<file path="config.mk">
export PLATFORM = asap7
export DESIGN_NAME = regfile_param
export DESIGN_NICKNAME = d
export VERILOG_FILES = /design/src/rtl/regfile_param.sv
export SDC_FILE = /design/constraint.sdc
export NUM_CORES = 2
export LEC_CHECK = 0
export ABC_AREA = 1
export BUFFER_PORTS_ARGS = -buffer_cell BUFx2_ASAP7_75t_R
export CAP_MARGIN = 20
export CORE_MARGIN = 1.2
export CORE_UTILIZATION = 64
export CORNER = WC
export CTS_CLUSTER_DIAMETER = 8
export DETAILED_ROUTE_END_ITERATION = 7
export GPL_ROUTABILITY_DRIVEN = 0
export MAX_ROUTING_LAYER = M5
export PLACE_DENSITY = 0.92
export SLEW_MARGIN = 20
export SYNTH_ARGS = -nofsm -noshare
export SYNTH_HDL_FRONTEND = slang
export SYNTH_SLANG_ARGS = --single-unit
</file>
<file path="constraint.sdc">
# times in ps, capacitances in fF
create_clock -name clk -period 540 [get_ports clk]
set_input_delay 81 -clock clk [delete_from_list [all_inputs] [get_ports clk]]
set_output_delay 81 -clock clk [all_outputs]
set_load 5 [all_outputs]
</file>
<file path="src/rtl/regfile_param.sv">
// Parameterised register file with a per-register pending-write scoreboard.
//
// Ports:
//   clk           - clock; all state updates on the rising edge
//   reset         - asynchronous active-low reset; clears data and scoreboard
//   RegWrite      - write enable
//   WriteRegister - write address
//   WriteData     - write data
//   ReadRegister  - NREAD packed read addresses, port k at [k*ADDR_W +: ADDR_W]
//   ReadData      - NREAD packed read data, same slice order as ReadRegister
//   IssueValid    - a producer claims IssueRegister as its destination this cycle
//   IssueRegister - claimed destination address
//   Busy          - per read port: the addressed register has a pending write
//
// ZERO_REG = -1 disables the hardwired-zero register. BYPASS = 1 forwards a
// same-cycle write to matching read ports and hides its scoreboard bit.
module regfile_param #(
    parameter int unsigned DATA_W   = 64,
    parameter int unsigned ADDR_W   = 5,
    parameter int unsigned NREAD    = 2,
    parameter int          ZERO_REG = 31,
    parameter bit          BYPASS   = 1
) (
    input  logic                      clk,
    input  logic                      reset,
    input  logic                      RegWrite,
    input  logic [ADDR_W-1:0]         WriteRegister,
    input  logic [DATA_W-1:0]         WriteData,
    input  logic [NREAD*ADDR_W-1:0]   ReadRegister,
    output logic [NREAD*DATA_W-1:0]   ReadData,
    input  logic                      IssueValid,
    input  logic [ADDR_W-1:0]         IssueRegister,
    output logic [NREAD-1:0]          Busy
);

    localparam int unsigned       Depth    = 2 ** ADDR_W;
    localparam bit                HasZero  = (ZERO_REG >= 0);
    localparam logic [ADDR_W-1:0] ZeroAddr = ADDR_W'(HasZero ? ZERO_REG : 0);

    function automatic logic is_zero(input logic [ADDR_W-1:0] addr);
        return HasZero && (addr == ZeroAddr);
    endfunction

    logic [DATA_W-1:0] regs_q [Depth];
    logic [Depth-1:0]  busy_q;
    logic [Depth-1:0]  busy_d;
    logic              wr_en;
    logic              iss_en;

    // The zero register is never written nor marked busy.
    assign wr_en  = RegWrite && !is_zero(WriteRegister);
    assign iss_en = IssueValid && !is_zero(IssueRegister);

    // Clear first, then set: a same-cycle issue to the written register wins
    // because it represents a newer producer.
    always_comb begin
        busy_d = busy_q;
        if (RegWrite) begin
            busy_d[WriteRegister] = 1'b0;
        end
        if (iss_en) begin
            busy_d[IssueRegister] = 1'b1;
        end
    end

    always_ff @(posedge clk or negedge reset) begin
        if (!reset) begin
            busy_q <= '0;
        end else begin
            busy_q <= busy_d;
        end
    end

    always_ff @(posedge clk or negedge reset) begin
        if (!reset) begin
            for (int i = 0; i < Depth; i++) begin
                regs_q[i] <= '0;
            end
        end else if (wr_en) begin
            regs_q[WriteRegister] <= WriteData;
        end
    end

    for (genvar k = 0; k < NREAD; k++) begin : g_read
        logic [ADDR_W-1:0] addr;
        logic              hit;
        logic              claim;

        assign addr  = ReadRegister[k*ADDR_W +: ADDR_W];
        assign hit   = BYPASS && wr_en && (addr == WriteRegister);
        assign claim = iss_en && (IssueRegister == addr);

        // Outputs are forced to zero while reset is held so a bypassed write
        // cannot leak through during reset.
        assign ReadData[k*DATA_W +: DATA_W] =
            (!reset || is_zero(addr)) ? '0 :
            hit                       ? WriteData :
                                        regs_q[addr];

        // A forwarded write resolves the pending value, unless a new producer
        // claims the same register in this cycle.
        assign Busy[k] = reset && busy_q[addr] && !(hit && !claim);
    end

endmodule

</file>
==> results.yml <==
floorplanning:
  ioPinCount: 218
  rows: 210
  die_area_um2: 3540
  die_h_um: 59.5
  die_w_um: 59.5
  initial_core_util_pct: 64.6
  core_um2: 3230
clocking:
  clockRootBuffer: "BUFx16f"
  h-tree-depth: 4
  clockBufferDepth: 4
  cts_tree: "built"
  cts.sink_count: 2016
  cts_buffers: 147
  clk_latency_ps: 172
  path_clk_slew_ps: 25
synth:
  synthCells: 15816
  synth_ff_type: "DFFASRHQNx1"
  synth-async-reset-ratio_pct: 100
  postSynthAreaPerCell_um2: 0.132
  ys_warn_count: 1
  ys_ff_latch: 2016
  ys_types: 38
  ys_seq_area_share_pct: 36.6
  syn_area_um2: 2090
sta:
  finalCritPeriodShare_pct: 126
  slew_viol_final: 0
  setup_viol: 130
  tightest_slew_ps: 275
  finalWorstSetupSlack_ps: -138
  hold_viol_final: 0
  rsz0062_at_grt: "true"
  finalClockSkew_ps: 0
  min_period_ps: 678
  slew_headroom_pct: 14.2
  holdWs_ps: 23.7
  fmax_ghz: 1.47
layout:
  fin_cells: 20169
  fin_nets: 19521
  fin_area_um2: 2450
  antenna_cells: 0
  fin_util_pct: 75.8
  layout-drive-gt1-share_pct: 24.8
  area_delta_synth_final_pct: 17.3
power_and_ir_drop:
  power_leakage_nw: 25400
  power_density_nw_per_um2: 5170
  ir_drop_mv: 3.21
setup_path:
  arrival_ps: 597
  critPathKind: "register to output pin"
  critPathCaptureType: "output pin"
  critPathMaxFanout: 3
  startpoint_type: "register"
  reg2reg_depth: 11
  worstPathRequired_ps: 459
run_status:
  violations: "setup timing"
  outcome: "finished, violations left"
min_path:
  min_path_cells: 3
  hold_class: "input port to register"
grt:
  overflow: 0
  grt_max_degree: 91
  grtUsageTotal_pct: 29.8
  first_global_vias: 153978
  grt_pass1_wl_mm: 99.6
placed_design:
  hpwl_mm: 46.6
  dp_slack_ps: -128
  dp.cells: 18812
  placed_cell_area_um2: 2260
  io_buffers: 217
route:
  route.m3.wl_mm: 36.4
  drt_iter0_markers: 6321
  avgViaCountPerCell: 9.31
  m2_length_mm: 15.5
  wl_mm: 77.0
  drc: 0
  via_count: 187747
  wl_per_cell_um: 3.82
  ant_nets: 0
  first_pass_iters: 6
  detailroute.wirelength.m4_mm: 18.7
flow_run:
  drv_cap: 0
==> worst paths after layout <==
| kind | slack, ps | from | endpoint |
|---|---|---|---|
| worst min-delay path | 24 | WriteData[11] | regs_q[395] |
| min in group asynchronous | 31 | reset | regs_q[1674] |
| worst min register to register | 108 | busy_q[11] | busy_q[11] |
| max in group asynchronous | 215 | reset | regs_q[995] |
| worst max register to register | 125 | regs_q[1162] | regs_q[1162] |
| worst max-delay path | -138 | regs_q[1441] | ReadData[33] |
==> cell type report <==
| cell class | count | area, um^2 |
|---|---|---|
| Multi-Input combinational cell | 11381 | 1150 |
| Fill cell | 9472 | 783 |
| Sequential cell | 2016 | 764 |
| Timing Repair Buffer | 2985 | 306 |
| Clock buffer | 175 | 68.0 |
| Inverter | 884 | 40.6 |
| Clock inverter | 78 | 14.7 |
| Timing Repair inverter | 2 | 0.467 |
| Tie cell | 2016 | 88.2 |
| Tap cell | 632 | 18.4 |
==> cell usage in the layout, fill, tap and decap left out, drive strengths merged, types with 26 or more instances in the layout <==
cell type / instances
NAND3: 69
AO32: 31
INV: 935
AO21: 1148
NOR2: 2459
BUF: 3160
AOI21: 1959
AND2: 110
NOR3: 26
NAND2: 2225
AND3: 46
DFFASRHQN: 2016
OAI21: 1661
OAI22: 41
AOI211: 162
OA21: 1397
TIEHI: 2016
CKINVDC: 29
==> synth_stat cells, types with 2 or more instances <==
| cell | count | area [um^2] |
|---|---|---|
| AND2x2 | 110 | 9.62 |
| AND3x1 | 45 | 3.94 |
| AO21x1 | 1147 | 100 |
| AO32x1 | 31 | 3.62 |
| AOI211x1 | 162 | 28.3 |
| AOI21x1 | 1959 | 228 |
| AOI22x1 | 16 | 2.33 |
| BUFx12f | 24 | 6.30 |
| BUFx2 | 775 | 56.5 |
| BUFx3 | 468 | 40.9 |
| BUFx4 | 56 | 5.72 |
| BUFx4f | 112 | 13.1 |
| BUFx5 | 44 | 5.13 |
| BUFx6f | 54 | 7.87 |
| DFFASRHQNx1 | 2016 | 764 |
| INVx1 | 874 | 38.2 |
| INVx2 | 5 | 0.292 |
| INVx3 | 3 | 0.219 |
| INVx4 | 2 | 0.175 |
| NAND2x1 | 2224 | 195 |
| NAND3x1 | 69 | 11.1 |
| NOR2x1 | 2457 | 215 |
| NOR2x2 | 2 | 0.292 |
| NOR3x1 | 25 | 4.01 |
| OA21x2 | 1397 | 143 |
| OA22x2 | 4 | 0.583 |
| OAI21x1 | 1661 | 194 |
| OAI22x1 | 41 | 5.98 |
| OR3x1 | 7 | 0.612 |
| XNOR2x2 | 14 | 2.25 |
| XOR2x2 | 5 | 0.802 |
==> logic make-up (layout without fill, tap and decap cells) <==
logic type                count (synthesis)  count (layout)  synth area share, %
buffers and inverters                  2418            4124                 8.36
DFF                                    2016            2016                 36.6
other                                     1            2016              0.00210
xor gates and xnor gates                 20              20                0.154
and+or+nand+nor                        4942            4942                 21.1
AOI/OAI and AO/OA                      6419            6419                 33.8
==> routing by layer <==
metal  track usage [%]  share of wire, %
M5                8.38               8.3
M4                10.3                24
M3                46.7                47
M2                47.5                20
M6                   -                 0
M7                   -                 0
==> through the flow <==
| step | setup TNS [ps] | power, mW |
|---|---|---|
| 6_report | -11495 | 12.7 |
| 5_1_grt | -12820 | 12.8 |
| 4_1_cts | -11831 | 12.1 |
| 3_5_place_dp | -10725 | 8.10 |
| 3_3_place_gp | -10811 | 8.02 |
| 2_1_floorplan | 0 | 7.48 |
==> worst max-delay path, stage by stage, from the launching register on <==
cell and delay (ps):
DFFASRHQNx1 109, BUFx3 42, NOR2x1 18, OAI21x1 19, AOI21x1 20, OAI21x1 23, AOI21x1 25, NOR2x1 33
AOI21x1 61, BUFx3 60
==> what timing repair did <==
item,4_1_cts,5_1_grt
hold buffers,69,0
endpoints found under the setup margin,130,130
resized for setup,303,283
gates cloned,2,26
setup buffers,617,391
pin swaps,376,372
hold endpoints to repair,656,0
==> flip-flops by register name, indices dropped and copies added (netlist names) <==
register  flops
regs_q     1984
busy_q       32
==> power by group <==
part | switching, mW | total, mW | internal (mW)
Sequential | 0.688 | 4.63 | 3.94
Combinational | 2.28 | 4.17 | 1.87
Clock | 1.53 | 3.86 | 2.33
Total | 4.50 | 12.7 | 8.13
Note: power is estimated with default switching activity, not from simulation.
